## config.mk

```make
export PLATFORM = asap7
export DESIGN_NAME = mem_req_ctrl
export DESIGN_NICKNAME = d
export VERILOG_FILES = /design/src/rtl/mem_req_ctrl.sv
export SDC_FILE = /design/constraint.sdc
export NUM_CORES = 1
export LEC_CHECK = 0
export BUFFER_PORTS_ARGS = -buffer_cell BUFx2_ASAP7_75t_R
export CORE_ASPECT_RATIO = 0.6
export CORE_UTILIZATION = 45
export CORNER = TC
export DETAILED_ROUTE_END_ITERATION = 10
export PLACE_DENSITY = 0.73
export REMOVE_ABC_BUFFERS = 1
export SYNTH_ARGS = -nofsm -noshare
export SYNTH_HDL_FRONTEND = slang
export SYNTH_SLANG_ARGS = --single-unit
export TNS_END_PERCENT = 30
```

## constraint.sdc

```tcl
# times in ps, capacitances in fF
create_clock -name clk -period 345 [get_ports clk]
set_input_delay 17.25 -clock clk [delete_from_list [all_inputs] [get_ports clk]]
set_output_delay 17.25 -clock clk [all_outputs]
set_load 0.5 [all_outputs]
```

## src/rtl/mem_req_ctrl.sv

```systemverilog
// mem_req_ctrl: sequencer between issue and an SRAM-like data bus.
//
// Exactly one memory op is in flight at a time. A launch latches the request
// fields, the address phase (REQ) holds data_req high until the bus accepts,
// and the data phase (WAIT) waits for the data/ack. A flush withdraws a request
// that has not been accepted yet. If the request was accepted, the flush kills
// the op: the FSM parks in DRAIN and swallows the bus response that is still
// owed, so no stale result reaches the consumer. Completed ops produce a
// one-cycle resp_valid pulse carrying the tag and load data (0 for stores).

module mem_req_ctrl #(
    parameter int TAG_W = 6
) (
    input  logic             clk,
    input  logic             reset,
    // issue side
    input  logic             mem_issued,
    input  logic             req_wr,
    input  logic [1:0]       req_size,
    input  logic [31:0]      req_addr,
    input  logic [31:0]      req_wdata,
    input  logic [TAG_W-1:0] req_tag,
    input  logic             flush,
    output logic             wait_mem,
    // bus side
    output logic             data_req,
    output logic             data_wr,
    output logic [1:0]       data_size,
    output logic [31:0]      data_addr,
    output logic [31:0]      data_wdata,
    input  logic             data_addr_ok,
    input  logic             data_data_ok,
    input  logic [31:0]      data_rdata,
    // result side
    output logic             resp_valid,
    output logic [TAG_W-1:0] resp_tag,
    output logic [31:0]      resp_rdata
);

    localparam logic [1:0] IDLE  = 2'd0;
    localparam logic [1:0] REQ   = 2'd1;
    localparam logic [1:0] WAIT  = 2'd2;
    localparam logic [1:0] DRAIN = 2'd3;

    logic [1:0]       state_q, state_d;

    // latched request fields, held for the whole life of the op
    logic             wr_q;
    logic [1:0]       size_q;
    logic [31:0]      addr_q;
    logic [31:0]      wdata_q;
    logic [TAG_W-1:0] tag_q;

    // registered response
    logic             resp_valid_q, resp_valid_d;
    logic [TAG_W-1:0] resp_tag_q, resp_tag_d;
    logic [31:0]      resp_rdata_q, resp_rdata_d;

    // FSM decode strobes
    logic             launch;
    logic             complete;

    // Next-state logic; launch and completion strobes fall out of the same decode.
    always_comb begin
        state_d  = state_q;
        launch   = 1'b0;
        complete = 1'b0;
        case (state_q)
            IDLE: begin
                // a launch that coincides with a flush belongs to a killed path
                if (mem_issued && !flush) begin
                    launch  = 1'b1;
                    state_d = REQ;
                end
            end
            REQ: begin
                // data_ok without addr_ok is a bus protocol error and is ignored
                if (data_addr_ok) begin
                    if (data_data_ok) begin
                        state_d  = IDLE;
                        complete = !flush;
                    end else begin
                        state_d = flush ? DRAIN : WAIT;
                    end
                end else if (flush) begin
                    // not accepted yet: simply withdraw the request
                    state_d = IDLE;
                end
            end
            WAIT: begin
                if (data_data_ok) begin
                    state_d  = IDLE;
                    complete = !flush;
                end else if (flush) begin
                    state_d = DRAIN;
                end
            end
            DRAIN: begin
                // the bus still owes one response; swallow it, flush is moot here
                if (data_data_ok) begin
                    state_d = IDLE;
                end
            end
            default: state_d = IDLE;
        endcase
    end

    // Response next-state: pulse on completion, load data captured at data_ok.
    always_comb begin
        resp_valid_d = complete;
        resp_tag_d   = resp_tag_q;
        resp_rdata_d = resp_rdata_q;
        if (complete) begin
            resp_tag_d   = tag_q;
            resp_rdata_d = wr_q ? 32'd0 : data_rdata;
        end
    end

    // FSM state register.
    always_ff @(posedge clk or posedge reset) begin
        if (reset) begin
            state_q <= IDLE;
        end else begin
            state_q <= state_d;
        end
    end

    // Request field latch; only written on an accepted launch.
    always_ff @(posedge clk or posedge reset) begin
        if (reset) begin
            wr_q    <= 1'b0;
            size_q  <= 2'd0;
            addr_q  <= 32'd0;
            wdata_q <= 32'd0;
            tag_q   <= '0;
        end else if (launch) begin
            wr_q    <= req_wr;
            size_q  <= req_size;
            addr_q  <= req_addr;
            wdata_q <= req_wdata;
            tag_q   <= req_tag;
        end
    end

    // Response registers; tag and data hold between pulses.
    always_ff @(posedge clk or posedge reset) begin
        if (reset) begin
            resp_valid_q <= 1'b0;
            resp_tag_q   <= '0;
            resp_rdata_q <= 32'd0;
        end else begin
            resp_valid_q <= resp_valid_d;
            resp_tag_q   <= resp_tag_d;
            resp_rdata_q <= resp_rdata_d;
        end
    end

    assign wait_mem   = (state_q != IDLE);
    assign data_req   = (state_q == REQ);
    assign data_wr    = wr_q;
    assign data_size  = size_q;
    assign data_addr  = addr_q;
    assign data_wdata = wdata_q;

    assign resp_valid = resp_valid_q;
    assign resp_tag   = resp_tag_q;
    assign resp_rdata = resp_rdata_q;

    // Protocol monitors: issue must honour wait_mem, bus must not ack an unaccepted request.
    always @(posedge clk) begin
        if (!reset) begin
            assert (!(mem_issued && (state_q != IDLE)))
                else $warning("mem_req_ctrl: mem_issued while busy, launch ignored");
            assert (!(data_data_ok && ((state_q == IDLE) || ((state_q == REQ) && !data_addr_ok))))
                else $warning("mem_req_ctrl: data_ok with no accepted request, ignored");
        end
    end

endmodule
```

## asap7_excerpts/config.mk

```make
# Some lines of asap7/config.mk
# A value set with ?= is a default, which the design's own settings replace.
export DONT_USE_CELLS          = *x1p*_ASAP7* *xp*_ASAP7*
export DONT_USE_CELLS          += SDF* ICG*
export PLACE_DENSITY ?= 0.60
export MIN_ROUTING_LAYER       ?= M2
export MIN_CLK_ROUTING_LAYER   ?= M4
export MAX_ROUTING_LAYER       ?= M7
```

## asap7_excerpts/tech.lef

```lef
# Some lines of asap7/lef/asap7_tech_1x_201209.lef
LAYER M2
  TYPE ROUTING ;
  DIRECTION HORIZONTAL ;
  WIDTH 0.018 ;
  PITCH 0.045 0.036 ;
END M2
LAYER M3
  TYPE ROUTING ;
  DIRECTION VERTICAL ;
  PITCH 0.036 ;
  WIDTH 0.018 ;
END M3
LAYER M4
  TYPE ROUTING ;
  DIRECTION HORIZONTAL ;
  PITCH 0.048 ;
  WIDTH 0.024 ;
END M4
LAYER M5
  TYPE ROUTING ;
  DIRECTION VERTICAL ;
  PITCH 0.048 ;
  WIDTH 0.024 ;
END M5
LAYER M6
  TYPE ROUTING ;
  DIRECTION HORIZONTAL ;
  PITCH 0.064 ;
  WIDTH 0.032 ;
END M6
LAYER M7
  TYPE ROUTING ;
  DIRECTION VERTICAL ;
  PITCH 0.064 ;
  WIDTH 0.032 ;
  TYPE ROUTING ;
  DIRECTION VERTICAL ;
END M7
# Some lines of asap7/lef/asap7sc7p5t_28_R_1x_220121a.lef
SITE asap7sc7p5t
  CLASS CORE ;
  SIZE 0.054 BY 0.270 ;
END asap7sc7p5t
```

## asap7_excerpts/setRC.tcl

```tcl
# Some lines of asap7/setRC.tcl
# kohm/um and fF/um, for estimates until the routed wires are extracted.
set_layer_rc -layer M2 -resistance 4.62311E-02 -capacitance 1.84542E-01
set_layer_rc -layer M3 -resistance 3.63251E-02 -capacitance 1.53955E-01
set_layer_rc -layer M4 -resistance 2.03083E-02 -capacitance 1.89434E-01
set_layer_rc -layer M5 -resistance 1.93005E-02 -capacitance 1.71593E-01
set_layer_rc -layer M6 -resistance 1.18619E-02 -capacitance 1.76146E-01
set_layer_rc -layer M7 -resistance 1.25311E-02 -capacitance 1.47030E-01
set_wire_rc -signal -resistance 3.23151E-02 -capacitance 1.73323E-01
set_wire_rc -clock -resistance 5.13971E-02 -capacitance 1.44549E-01
```

## asap7_excerpts/cells.lib

```liberty
/* An excerpt, not the whole library; the values are those that the flow read. It holds, for a
   selection of cell families, the type with the most total area after synthesis of run 1. Some
   cells of the worst setup path after layout of run 1 are included. Some of that path's arcs have
   their delay table, in full. Further tables are examples, with their first few index points only.
   All files have the units and conditions of the first. Everything else is left out. */
/* asap7/lib/NLDM/asap7sc7p5t_AO_RVT_TT_nldm_211120.lib.gz */
library (asap7sc7p5t_AO_RVT_TT_nldm_211120) {
  delay_model : table_lookup;
  capacitive_load_unit (1,ff);
  leakage_power_unit : "1pW";
  time_unit : "1ps";
  voltage_unit : "1V";
  nom_temperature : 25;
  nom_voltage : 0.7;
  operating_conditions (PVT_0P7V_25C) {
    process : 1;
    temperature : 25;
    voltage : 0.7;
  }
  cell (AO221x1_ASAP7_75t_R) {
    area : 0.1458;
    leakage_power () {
      value : 116.07;
    }
    pin (Y) {
      direction : output;
      function : "(A1 * A2) + (B1 * B2) + (C)";
      max_capacitance : 46.08;
    }
    pin (A1) {
      direction : input;
      capacitance : 0.47191;
    }
    pin (A2) {
      direction : input;
      capacitance : 0.437606;
    }
    pin (B1) {
      direction : input;
      capacitance : 0.517836;
    }
    pin (B2) {
      direction : input;
      capacitance : 0.484954;
    }
    pin (C) {
      direction : input;
      capacitance : 0.481658;
    }
  }
}
/* asap7/lib/NLDM/asap7sc7p5t_INVBUF_RVT_TT_nldm_220122.lib.gz */
library (asap7sc7p5t_INVBUF_RVT_TT_nldm_211120) {
  lu_table_template (delay_template_7x7_x1) {
    variable_1 : input_net_transition;
    variable_2 : total_output_net_capacitance;
  }
  cell (BUFx2_ASAP7_75t_R) {
    area : 0.0729;
    pin (Y) {
      direction : output;
      function : "A";
      max_capacitance : 92.16;
      timing () {
        related_pin : "A";
        timing_sense : positive_unate;
        timing_type : combinational;
        cell_rise (delay_template_7x7_x1) {
          index_1 ("5, 10, 20, 40, 80, 160, 320");
          index_2 ("1.44, 2.88, 5.76, 11.52, 23.04, 46.08, 92.16");
          values ( \
            "17.1391, 20.4947, 26.5415, 38.1179, 60.9729, 106.576, 197.685", \
            "18.9382, 22.2233, 28.3809, 39.8884, 62.7182, 108.327, 199.436", \
            "22.2077, 25.515, 31.5351, 43.0399, 65.9169, 111.526, 202.637", \
            "27.6291, 31.04, 37.1229, 48.6769, 71.4952, 117.088, 208.215", \
            "34.9755, 38.488, 44.615, 56.2311, 79.1033, 124.755, 215.846", \
            "44.65, 48.4698, 54.6971, 66.3408, 89.2373, 135.164, 226.117", \
            "56.8816, 61.3067, 67.9985, 79.7046, 102.412, 148.057, 239.265" \
          );
        }
      }
    }
    pin (A) {
      direction : input;
      capacitance : 0.534279;
    }
  }
  cell (INVx1_ASAP7_75t_R) {
    area : 0.04374;
    leakage_power () {
      value : 51.1588;
    }
    pin (Y) {
      direction : output;
      function : "!A";
      max_capacitance : 46.08;
    }
    pin (A) {
      direction : input;
      capacitance : 0.619928;
    }
  }
}
/* asap7/lib/NLDM/asap7sc7p5t_OA_RVT_TT_nldm_211120.lib.gz */
library (asap7sc7p5t_OA_RVT_TT_nldm_211120) {
  power_lut_template (power_template_7x7_x1) {
    variable_1 : input_transition_time;
    variable_2 : total_output_net_capacitance;
  }
  cell (OA21x2_ASAP7_75t_R) {
    area : 0.10206;
    leakage_power () {
      value : 177.822;
    }
    pin (Y) {
      direction : output;
      function : "(A1 * B) + (A2 * B)";
      max_capacitance : 92.16;
      internal_power () {
        related_pin : "B";
        when : "(!A1 * A2)";
        rise_power (power_template_7x7_x1) {
          index_1 ("5, 10, 20");
          index_2 ("1.44, 2.88");
          values ( \
            "0.171632, 0.179926", \
            "0.167973, 0.176017", \
            "0.163838, 0.167562" \
          );
        }
      }
    }
    pin (A1) {
      direction : input;
      capacitance : 0.554684;
    }
    pin (A2) {
      direction : input;
      capacitance : 0.584891;
    }
    pin (B) {
      direction : input;
      capacitance : 0.572654;
    }
  }
}
/* asap7/lib/NLDM/asap7sc7p5t_SEQ_RVT_TT_nldm_220123.lib */
library (asap7sc7p5t_SEQ_RVT_TT_nldm_220123) {
  power_lut_template (passive_power_template_7x1) {
    variable_1 : input_transition_time;
  }
  cell (DFFASRHQNx1_ASAP7_75t_R) {
    area : 0.37908;
    leakage_power () {
      value : 288.555;
    }
    pin (QN) {
      direction : output;
      function : "IQN";
      max_capacitance : 46.08;
    }
    pin (CLK) {
      direction : input;
      capacitance : 0.462899;
      internal_power () {
        when : "(!D * !RESETN * !SETN * !QN)";
        rise_power (passive_power_template_7x1) {
          index_1 ("5, 10");
          values ( \
            "0.267014, 0.264108" \
          );
        }
      }
    }
    pin (D) {
      direction : input;
      capacitance : 0.561679;
    }
    pin (RESETN) {
      direction : input;
      capacitance : 0.73979;
    }
    pin (SETN) {
      direction : input;
      capacitance : 1.07945;
    }
    ff (IQN,IQNN) {
      clear : "!SETN";
      clocked_on : "CLK";
      next_state : "!D";
      preset : "!RESETN";
    }
  }
}
/* asap7/lib/NLDM/asap7sc7p5t_SIMPLE_RVT_TT_nldm_211120.lib.gz */
library (asap7sc7p5t_SIMPLE_RVT_TT_nldm_211120) {
  lu_table_template (delay_template_7x7_x1) {
    variable_1 : input_net_transition;
    variable_2 : total_output_net_capacitance;
  }
  cell (NAND2x1_ASAP7_75t_R) {
    area : 0.08748;
    leakage_power () {
      value : 91.2355;
    }
    pin (Y) {
      direction : output;
      function : "(!A) + (!B)";
      max_capacitance : 46.08;
      timing () {
        related_pin : "B";
        timing_sense : negative_unate;
        timing_type : combinational;
        cell_rise (delay_template_7x7_x1) {
          index_1 ("5, 10, 20, 40, 80, 160, 320");
          index_2 ("0.72, 1.44, 2.88, 5.76, 11.52, 23.04, 46.08");
          values ( \
            "8.419, 11.4826, 17.3441, 28.825, 51.5979, 97.0323, 187.847", \
            "10.162, 13.1686, 19.0423, 30.5922, 53.3917, 98.8044, 189.635", \
            "13.3084, 16.7799, 22.6515, 34.1504, 57.0868, 102.469, 193.251", \
            "17.7759, 22.5123, 29.8862, 41.8162, 64.6018, 110.272, 200.694", \
            "24.1527, 30.6965, 40.686, 55.8825, 79.3889, 124.63, 215.237", \
            "33.4962, 42.2914, 56.0224, 77.1194, 108.249, 155.287, 246.146", \
            "47.5216, 58.9688, 78.0247, 106.629, 149.89, 212.137, 307.112" \
          );
        }
      }
    }
    pin (A) {
      direction : input;
      capacitance : 0.990183;
    }
    pin (B) {
      direction : input;
      capacitance : 0.990331;
    }
  }
}
```

Word level (Yosys, flattened, before mapping). Cells that the tools add are included.

Flip-flop bits (word level): 114. Output and inout bits: 108.

Equal/unequal tests: 7. Multiplexer cells: 15. Reduce and logical (&&, ||, !) cells: 5.

Operator list (count): two-way mux 32 bit (1); two-way mux 2 bit (7); one-hot mux 2 bit (4 select lines) (1); two-way mux 1 bit (5); == test 2 bit, second input constant (2); inequality test 2 bit, second input constant (2); AND reduction 4 bit (1); inequality test 3 x 2 -> 1 bit, second input constant (1); inequality test 3 bit, second input constant (1); == test 2 x 1 -> 1 bit, second input constant (1); zero test 2 bit (1); one-hot mux 1 bit (2 select lines) (1); nonzero test 2 bit (1); logical AND 1 bit (1); zero test 1 bit (1).

Longest topological paths before layout. Gate-level depths: netlist of run 1.

Depth after elaboration: 4. Depth in mapped cells: 7. Gate-level depth less buffers: 4.

Least setup slack after synthesis of run 1. Ideal clock, no wire load.

Path kind: flip-flop to flip-flop. From: register state_q[0]. To: register addr_q[19] (netlist: data_addr[19]). Setup time: 18.8 ps. Arrival time: 218.4 ps. Slack: 107.8 ps. Cell stages (with the launch flop): 8. Buffers on the path: 3. Cells stage by stage: DFFASRHQNx1 -> BUFx6f -> NAND2x1 -> OR3x1 -> BUFx3 -> BUFx3 -> NAND2x1 -> OA21x2.

Cells in the longest elaborated chain, start to end: 2.

RTL lines: from (decl) (line 45) `logic [1:0] state_q, state_d;`; from (signal assigned) (line 124) `state_q <= state_d;`; zero test 2 bit (line 68) `case (state_q)`; two-way mux 1 bit (line 68); to (signal assigned) (line 139) `addr_q <= req_addr;`; to (decl) (line 50) `logic [31:0] addr_q;`.

No other way between the ends. A chain may end at the register's enable or synchronous reset.

Worst setup path in the final report of run 1.
From: register state_q[0]. To: register addr_q[22] (netlist: data_addr[22]).

The elaborated chain is that of the path after synthesis.

Use of the excerpt's cells after synthesis of run 1.
Cells by type: DFFASRHQNx1 (count 114, total area 43.215 um2); OA21x2 (count 74, total area 7.552 um2); NAND2x1 (count 78, total area 6.823 um2); INVx1 (count 110, total area 4.811 um2); AO221x1 (count 32, total area 4.666 um2); BUFx2 (count 26, total area 1.895 um2); types not in the excerpt (14) (count 115, total area 12.043 um2); total (count 549, total area 81.006 um2).

Cell delays on the worst setup path of the routed design of run 1. Extracted parasitics: loads include the wires, and delays are computed at the effective capacitance, not at the whole load.

Path kind: flip-flop to flip-flop. Launch clock arrival: 81.7 ps.

Arc by arc: DFFASRHQNx1 (arc CLK to QN, edges rise to rise, input wire delay 0.0 ps, slew at the input 14.1 ps, fanout 8, load capacitance 8.19 fF, cell delay 92.2 ps); NAND2x1 (arc A to Y, edges rise to fall, input wire delay 0.6 ps, slew at the input 86.5 ps, fanout 2, load capacitance 2.03 fF, cell delay 23.6 ps); OR3x1 (arc C to Y, edges fall to fall, input wire delay 0.2 ps, slew at the input 26.4 ps, fanout 1, load capacitance 1.30 fF, cell delay 35.2 ps); BUFx10 (arc A to Y, edges fall to fall, input wire delay 0.1 ps, slew at the input 16.1 ps, fanout 32, load capacitance 31.12 fF, cell delay 32.6 ps); BUFx6f (arc A to Y, edges fall to fall, input wire delay 3.0 ps, slew at the input 34.6 ps, fanout 34, load capacitance 30.60 fF, cell delay 40.4 ps); NAND2x1 (arc B to Y, edges fall to rise, input wire delay 6.5 ps, slew at the input 47.6 ps, fanout 1, load capacitance 0.88 fF, cell delay 20.1 ps); OA21x2 (arc B to Y, edges rise to rise, input wire delay 0.1 ps, slew at the input 21.2 ps, fanout 1, load capacitance 0.78 fF, cell delay 23.8 ps); BUFx2 (arc A to Y, edges rise to rise, input wire delay 0.1 ps, slew at the input 10.5 ps, fanout 1, load capacitance 0.61 fF, cell delay 17.2 ps).

Arrival time: 377.4 ps. Required time: 407.3 ps. Slack: 29.9 ps.

==> results of run 1 <==
layout make-up:
type                    instances  area share (%)
repair buffers                497            29.1
clock inverters                 4           0.288
tie cells                     114            3.93
inverters                     112            3.95
well taps                      76            1.75
multi-input cells             277            22.8
clock buffers                  27            4.04
flip-flops and latches        114            34.1
worst max-delay path, stage by stage, from the launching register on:
cell and delay, ps:
DFFASRHQNx1 92, NAND2x1 24, OR3x1 35, BUFx10 33, BUFx6f 40, NAND2x1 20
OA21x2 24, BUFx2 17
power by group through the flow:
stage,Combinational [uW],Clock (uW),Sequential (uW)
after floorplan,245,0,497
after global placement,372,0,499
after detailed placement,376,0,499
after CTS,458,476,494
after global routing,510,491,500
final,485,472,495
cells in the mapped netlist, types with 3 or more instances:
cell	number
AND3x1	7
NAND2x1	78
DFFASRHQNx1	114
OA211x2	38
AO221x1	32
AND2x2	3
OA21x2	74
AOI211x1	6
BUFx3	14
OR3x1	34
BUFx6f	5
INVx1	110
BUFx2	26
placed cells by master, fill, tap and decap left out:
cell type	n
DFFASRHQNx1	114
BUFx3	9
OR3x1	34
AOI211x1	6
TIEHIx1	114
OA21x2	74
BUFx10	25
INVx4	2
AND3x1	7
BUFx4	1
BUFx6f	4
BUFx2	484
AO32x1	1
AO221x1	32
AOI21x1	1
INVx1	109
AO21x1	1
NAND2x1	78
INVx3	3
BUFx8	1
AND2x2	3
OA211x2	38
OAI21x1	2
INVx5	2
metrics by stage:
| stage | instance area, um2 | setup TNS [ps] | total power, uW | utilization [%] |
|---|---|---|---|---|
| 2_1_floorplan | 82.1 | -27581 | 742 | - |
| 3_3_place_gp | 102 | 0 | 871 | 57.5 |
| 3_5_place_dp | 102 | 0 | 875 | 57.5 |
| 4_1_cts | 121 | 0 | 1430 | 68.5 |
| 5_1_grt | 127 | 0 | 1500 | 71.5 |
| 6_report | 127 | 0 | 1450 | 71.5 |
metal layers:
layer	vias to the layer above	GRT usage, %	part of all wire, %
M7	-	0	0
M6	0	0	0
M5	0	3.15	4.3
M4	135	4.51	15
M3	658	20.4	47
M2	3960	25.2	34
M1	2859	-	-
path summary, 6_finish.rpt:
| kind | end | slack [ps] |
|---|---|---|
| max in group asynchronous | data_wdata[0] | 222 |
| min in group asynchronous | data_wdata[16] | 10 |
| worst min-delay path | data_wdata[19] | 8 |
| worst max-delay path | data_addr[22] | 30 |
| worst max register to register | data_addr[22] | 30 |
| worst min register to register | resp_tag[4] | 67 |
logic make-up after synthesis:
group,Yosys count,share of synthesized area [%]
buffers and inverters,157,10.9
AO/OA/AOI/OAI,155,22.5
AND/OR/NAND/NOR,122,13.2
flip-flops,114,53.3
other,1,0.0540
sequential cells by signal, indices dropped and copies added (netlist names):
signal,cells
data_size,2
data_wr,1
state_q,2
tag_q,6
resp_tag,6
resp_valid,1
data_wdata,32
resp_rdata,32
data_addr,32
timing repair:
| action | CTS | global route |
|---|---|---|
| endpoints found under the hold margin | 151 | 88 |
| setup buffers | 0 | 0 |
| hold buffers | 192 | 72 |
==> impl_results.md, run 1 <==
* Outcome: finished, final reports clean
* Post-synthesis register bit count at ~110
* HP Start: req_wdata[19]
* M2 wire length at 742 um
* Total of max-cap violations at 0
* First-pass GRT wire length at 3.30 mm
* Layout net count at 1,244
* Vias per cell at between 6 and 7
* DR pass1 iterations at 4
* Final setup violating endpoints at 0
* DP HPWL at 1.35 mm
* GRT overflow at 0
* PD cells at 11,500 nW/um2
* Ports at ~220
* Slew Limit Fails at 0
* # resized after CTS at 0
* PnR worst setup slack at 29.9 ps
* Placed insts at ~930
* Longest Clk Path Bufs at 2
* Die width at 19.3 um
* M3 WL at 1.03 mm
* Die area at 239 um2
* R2R Path Start: state_q[0]
* Row count at 38
* Share of layout cells above drive strength 1 at 56.4%
* Hold Crit Class: input port to register
* Main area contributors after synthesis: DFFASRHQNx1, OA21x2, NAND2x1
* Internal Power at 1040 uW
* CP endpoint kind: register
* Sequential share of the synthesized area at 53.3%
* Main synth FF type: DFFASRHQNx1
* Worst hold margin at 7.58 ps
* Sequential Power Share at 34.1%
* DR vias at 7,612
* CTS H-Tree Depth at 4
* Clock power share at about a third
* Die Y-Extent at 12.4 um
* Worst vdd ir at 4.15 mV
* Routability Congestion at 0.545
* Lkg Pwr at 0.0972 uW
* Area occupied by multi-input gates at 28.9 um2
* Reg area at 43.2 um2
* Clk sinks at 114
* CP startpoint: state_q[0]
* M4 routed WL at 317 um
* Post-synthesis instance area at 81.0 um2
* Worst Skew at between 5 and 6 ps
* Startpoint Class: register
* Final period util at 91.3%
* Minimum clock period at 315 ps
* Area leader, netlist: DFFASRHQNx1
* Critical-path maximum fanout at 34
* Initial DRC count at 184
* Synth Area per Inst at 0.148 um2
* Required @ worst endpoint at approximately 410 ps
* Synth top area share at 53.3%
* Slew @ Worst Pin at 147 ps
* Fillers at around 900
* Wire per inst at 1.79 um
* Non-Filler Instances at ~1,200
* CTS tree: done
* # DRC at 0
* N_diodes at 0
* Area Growth Syn to Fin at 56.5%
* Sw Share at 28.5%
* Sw power at about 410 uW
* Reg clk slew, reported paths at roughly 14 ps
* Critical path class: register to register
* Crit path DAT at 377 ps
* GR Util All Layers at between 10% and 20%
* Fraction of registers with async set/reset at 100%
* Worst-Skew Late Latency at 82 ps
* Largest net degree at the start of global routing at 73
* Worst slew margin at 54.2%
* Synth unique cells at 20
* Post-DRT Antenna Nets at 0
* Syn. warnings at 1
* Core area at 177 um2
* Pre-CTS setup slack at 58.9 ps
* Worst r2r path cells at 7
* Cells on Worst Hold Path at 5
* Unrepaired setup endpoints after global routing: false
* Combinational share of power at 33.4%
* Total CTS buffers at 17
* Hold Violations, Final at 0
* FMAX at 3.17 GHz
* WL final at approximately 2.2 mm
* Port Buffers at 218
* Mapped Cells at 549
* Vias in the first global route at roughly 7,000
* Initial Util at between 40% and 50%
* Root Buffer: BUFx4
Power figures use the tool's default switching activity.
==> run 2, diff against run 1 <==
Settings changed: ABC_AREA set to 1.
==> impl_results.md, run 2 <==
* Register-to-register setup slack at 47 ps
* Minimum clock period at 345 ps
* Row count at 38
* Area leader, netlist: DFFASRHQNx1
* Worst-Skew Late Latency at 84 ps
* Sw Share at 34.1%
* Post-DRT Antenna Nets at 0
* Largest stage delay on the critical path at about 72 ps
* Clock power share at 22.0%
* DR vias at 7,570
* Synth Area per Inst at 0.145 um2
* N_diodes at 0
* Total CTS buffers at 17
* Main area contributors after synthesis: DFFASRHQNx1, AND4x1, AO21x1
* Failing checks: negative setup slack
* Crit path DAT at roughly 330 ps
* Hold Violations, Final at 0
* Longest Clk Path Bufs at 2
* Fin Setup TNS at -0.112 ps
* WL final at roughly 2.2 mm
* Core area at 176 um2
* First-pass GRT wire length at 3.29 mm
* Ports at approximately 220
* Placed insts at 929
* Crit Reg-Reg Endpoint: data_addr[22]
* # DRC at 0
* Non-Filler Instances at 1,236
* Internal Power at 1340 uW
* Final setup violating endpoints at 1
* Share of layout cells above drive strength 1 at 50.4%
* GR Util All Layers at between 10% and 20%
* CP cell instances: AND2x2, BUFx10, INVx1, BUFx2
* Routability Congestion at 0.537
* Post-synthesis instance area at about 80 um2
* PD cells at approximately 16,000 nW/um2
* Area occupied by multi-input gates at 27.9 um2
* Pre-CTS setup slack at about 62 ps
* Final period util at 100%
* Sw power at 690 uW
* CP endpoint kind: output pin
* Worst Skew at 6.86 ps
* CTS H-Tree Depth at 4
* Area Growth Syn to Fin at 57.3%
* Worst hold margin at 2.64 ps
* Mapped Cells at 555
* Reg area at roughly 43 um2
* Die area at 238 um2
* Hold Crit Class: input port to register
* Most frequent cell after synthesis: DFFASRHQNx1
* Die width at approximately 19 um
* DR pass1 iterations at 4
* Slew Limit Fails at 0
* Startpoint Class: register
* Clk sinks at between 100 and 150
* R2R Path Start: state_q[0]
* Worst slew margin at between 40% and 50%
* GRT overflow at 0
* CTS tree: done
* Layout net count at 1,258
* Outcome: complete, but fails checks
* Slew @ Worst Pin at 191 ps
* PnR worst setup slack at -0.112 ps
* Root Buffer: BUFx4
* Syn. warnings at 1
* DP HPWL at 1.30 mm
* Synth top cells by count: DFFASRHQNx1, INVx1, AND4x1, AO21x1, NAND2x1
* Vias per cell at 6.12
* Post-synthesis register bit count at 114
* Unrepaired setup endpoints after global routing: false
* Sequential share of the synthesized area at 53.8%
* Synth top area share at 53.8%
* Worst r2r path cells at 5
* Fraction of registers with async set/reset at between 90% and 100%
* Required @ worst endpoint at roughly 330 ps
* Largest net degree at the start of global routing at 71
* Main synth FF type: DFFASRHQNx1
* Worst vdd ir at 5.64 mV
* CP startpoint: state_q[0]
* Lkg Pwr at just over 0.09 uW
* Leading cell type in the layout, fill and taps excluded: BUFx2
* Critical-path maximum fanout at 70
* Port Buffers at 218
* # resized after CTS at 0
* Synth unique cells at 24
* FMAX at 2.90 GHz
* Sequential Power Share at 36.0%
* CP max-delay cell: DFFASRHQNx1
* Initial Util at 45.6%
* Wire per inst at ~1.8 um
* Reg clk slew, reported paths at 16 ps
* Combinational share of power at 41.9%
* Total of max-cap violations at 0
* Initial DRC count at 158
* Critical path class: register to output pin
* Critical path capture point: wait_mem
* Die Y-Extent at 12.3 um
* Vias in the first global route at 6,832
* Highest-count cells in the layout ignoring fill and taps: BUFx2, DFFASRHQNx1, TIEHIx1, INVx1, AND4x1
* Fillers at 868
-- run 2: changes by cell type after synthesis, sizes merged, moves of 7 or more --
cell and change:
AND2 +30, AND3 -7, AND4 +67, AO21 +66, AO221 -32, AOI21 +9
NAND2 -31, NOR2 +7, OA21 -68, OA211 -38, OAI21 +35, OR3 -33
-- run 2: power groups by stage --
stage,clock network [uW],logic [uW],registers (uW)
floorplan,0,449,748
global placement,0,750,742
detailed placement,0,753,745
CTS,449,804,737
global route,463,895,740
finish,447,849,730
-- run 2: final cells by class --
class / instances / area share [%]
sequential: 114 / 34.2
timing repair buffer: 504 / 29.6
multi-input combinational: 282 / 22.1
inverter: 114 / 4.06
tie: 114 / 3.95
clock buffer: 20 / 3.13
tap: 76 / 1.75
clock inverter: 12 / 1.25
-- run 2: logic make-up (layout without fill, tap and decap cells) --
logic type	count (synthesis)	count (layout)	synth area share, %
AO/OA/AOI/OAI	120	120	15.0
other	1	114	0.0545
flip-flops	114	114	53.8
AND/OR/NAND/NOR	162	162	19.7
buffers and inverters	158	650	11.5
-- run 2: metrics by stage --
step / utilization [%] / power (uW) / area [um2]
2_1_floorplan: - / 1200 / 81.2
4_1_cts: 68.3 / 1990 / 120
3_5_place_dp: 57.1 / 1500 / 101
5_1_grt: 71.7 / 2100 / 126
3_3_place_gp: 57.1 / 1490 / 101
6_report: 71.7 / 2030 / 126
-- run 2: worst max-delay path: cells and delay by family (launching register included) --
| family | cells | cell delay [ps] |
|---|---|---|
| buf+inv | 3 | 90 |
| flops | 1 | 71 |
| simple gates | 1 | 31 |
-- run 2: worst min-delay path by stage --
stage,start,end,slack [ps],cells past startpoint
2_1_floorplan,req_tag[0],tag_q[0],23,2
5_1_grt,req_wdata[25],data_wdata[25],0.1,5
4_1_cts,req_wdata[19],data_wdata[19],-30,3
3_3_place_gp,req_tag[5],tag_q[5],41,3
6_report,req_wdata[0],data_wdata[0],3,5
3_5_place_dp,req_tag[5],tag_q[5],42,3
-- run 2: layer usage --
metal / vias up / wire, um / part of all wire, % / track usage (%)
M3: 692 / 1040 / 48 / 21.2
M7: - / 0 / 0 / 0
M5: 0 / 111 / 5.1 / 3.60
M1: 2848 / - / - / -
M6: 0 / 0 / 0 / 0
M2: 3881 / 714 / 33 / 23.9
M4: 149 / 322 / 15 / 4.77
-- run 2: timing repair --
item                                    in CTS  in global routing
endpoints found under the setup margin       0                  1
setup buffers                                0                  5
hold endpoints to repair                   144                 38
hold buffers                               193                 77
==> run 3, diff against run 2 <==
Settings changed: MAX_ROUTING_LAYER set to M5.
==> impl_results.md, run 3 (synthesis results as in run 2) <==
* Outcome: finished, final reports clean
* Hold Crit Class: input port to asynchronous set/reset pin
* Wire per inst at 1.76 um
* Longest Clk Path Bufs at 2
* Worst Skew at 4.44 ps
* Core area at around 180 um2
* Area occupied by multi-input gates at 27.9 um2
* Reg clk slew, reported paths at about 14 ps
* Routability Congestion at 0.575
* # DRC at 0
* Slew Limit Fails at 0
* Leading cell type in the layout, fill and taps excluded: BUFx2
* R2R Path Start: state_q[1]
* CP cell instances: AND2x2, BUFx10, INVx1, BUFx2
* Vias in the first global route at between 6,000 and 7,000
* Startpoint Class: register
* Port Buffers at 218
* Final setup violating endpoints at 0
* Lkg Pwr at 0.0934 uW
* Area Growth Syn to Fin at 57.3%
* Crit Reg-Reg Endpoint: resp_tag[4]
* Critical path class: register to output pin
* Register-to-register setup slack at around 38 ps
* Total CTS buffers at 17
* M2 wire length at ~750 um
* Crit path DAT at 317 ps
* Worst-Skew Late Latency at 82 ps
* Reg area at 43.2 um2
* Required @ worst endpoint at about 330 ps
* FMAX at 2.99 GHz
* Initial DRC count at 123
* DR vias at 7,568
* Minimum clock period at between 300 and 400 ps
* M3 WL at 1.03 mm
* Die width at 19.2 um
* CTS tree: done
* Die Y-Extent at 12.3 um
* GRT overflow at 0
* Layout net count at 1,263
* CTS H-Tree Depth at 4
* Total of max-cap violations at 0
* Worst vdd ir at about 5.2 mV
* Fin Setup TNS at 0 ps
* PD cells at approximately 16,000 nW/um2
* Finished Core Util at 71.7%
* Initial Util at 45.6%
* Root Buffer: BUFx4
* Largest stage delay on the critical path at 97 ps
* Ports at roughly 220
* Clk sinks at 114
* Share of layout cells above drive strength 1 at 50.6%
* Largest net degree at the start of global routing at a little under 70
* Vias per cell at 6.10
* Slew @ Worst Pin at between 200 and 250 ps
* Fillers at 815
* Row count at 38
* DR pass1 iterations at 4
* CP endpoint kind: output pin
* WL final at 2.18 mm
* Worst slew margin at 34.6%
* Worst r2r path cells at 6
* Hold Violations, Final at 0
* DP HPWL at between 1 and 1.5 mm
* GR Util All Layers at 14.1%
* CP max-delay cell: DFFASRHQNx1
* First-pass GRT wire length at 3.27 mm
* Post-DRT Antenna Nets at 0
* Final period util at around 97%
* Highest-count cells in the layout ignoring fill and taps: BUFx2, DFFASRHQNx1, TIEHIx1, INVx1, AND4x1
* M4 routed WL at 274 um
* Die area at 238 um2
* N_diodes at 0
* Critical-path maximum fanout at 68
## run 3: cell types whose count changed in the layout (fill, tap and decap cells not counted)
cell,previous run,this run
BUFx2,488,498
BUFx3,11,6
INVx4,8,5
CKINVDCx5p33,2,0
INVx3,3,5
BUFx10,20,21
BUFx6f,3,4
BUFx8,1,2
INVx5,1,2
INVx6,2,1
## run 3: routing by layer
metal	GRT usage (%)	vias to the layer above	part of all wire [%]
M5	4.15	0	5.6
M2	23.9	3905	34
M4	4.65	144	13
M6	-	0	0
M1	-	2858	-
M7	-	-	0
M3	20.5	661	47
## run 3: timing repair
| item | CTS | global route |
|---|---|---|
| gates resized for setup | 0 | 0 |
| hold endpoints to repair | 154 | 51 |
| hold buffers | 193 | 87 |
| setup buffers | 0 | 0 |
## run 3: worst max-delay path by stage
stage,from,endpoint,slack (ps),cells after the start
3_5_place_dp,state_q[1],resp_tag[4],59,6
6_report,state_q[1],wait_mem,11,4
4_1_cts,state_q[1],wait_mem,14,4
3_3_place_gp,state_q[1],resp_tag[4],63,6
5_1_grt,state_q[1],wait_mem,-2,4
2_1_floorplan,state_q[0],resp_tag[0],-194,4
## run 3: area by class of cell
type,instances,area share (%)
clock inverters,9,0.635
repair buffers,509,29.8
tie cells,114,3.95
flip-flops and latches,114,34.2
multi-input cells,282,22.0
well taps,76,1.75
inverters,114,4.06
clock buffers,23,3.59
## run 3: through the flow
step	instance area [um2]	worst slack, ps	power, uW	hold WS [ps]	std cells
after floorplan	81.2	-194	1200	23.1	624
after global placement	101	62.6	1490	41.0	929
after detailed placement	101	59.2	1500	42.0	929
after CTS	120	13.6	2000	-29.8	1154
after global routing	126	-1.87	2100	0.0978	1241
final	126	10.6	2030	2.55	1241
## run 3: where the power goes
| group | switching, uW | internal (uW) |
|---|---|---|
| clock network | 176 | 282 |
| logic | 405 | 425 |
| registers | 93.5 | 645 |
## run 3: worst max-delay path, delay by kind of cell (launching register included)
kind	cells	cell delay (ps)
buffers and inverters	3	76
DFF	1	97
and+or+nand+nor	1	48
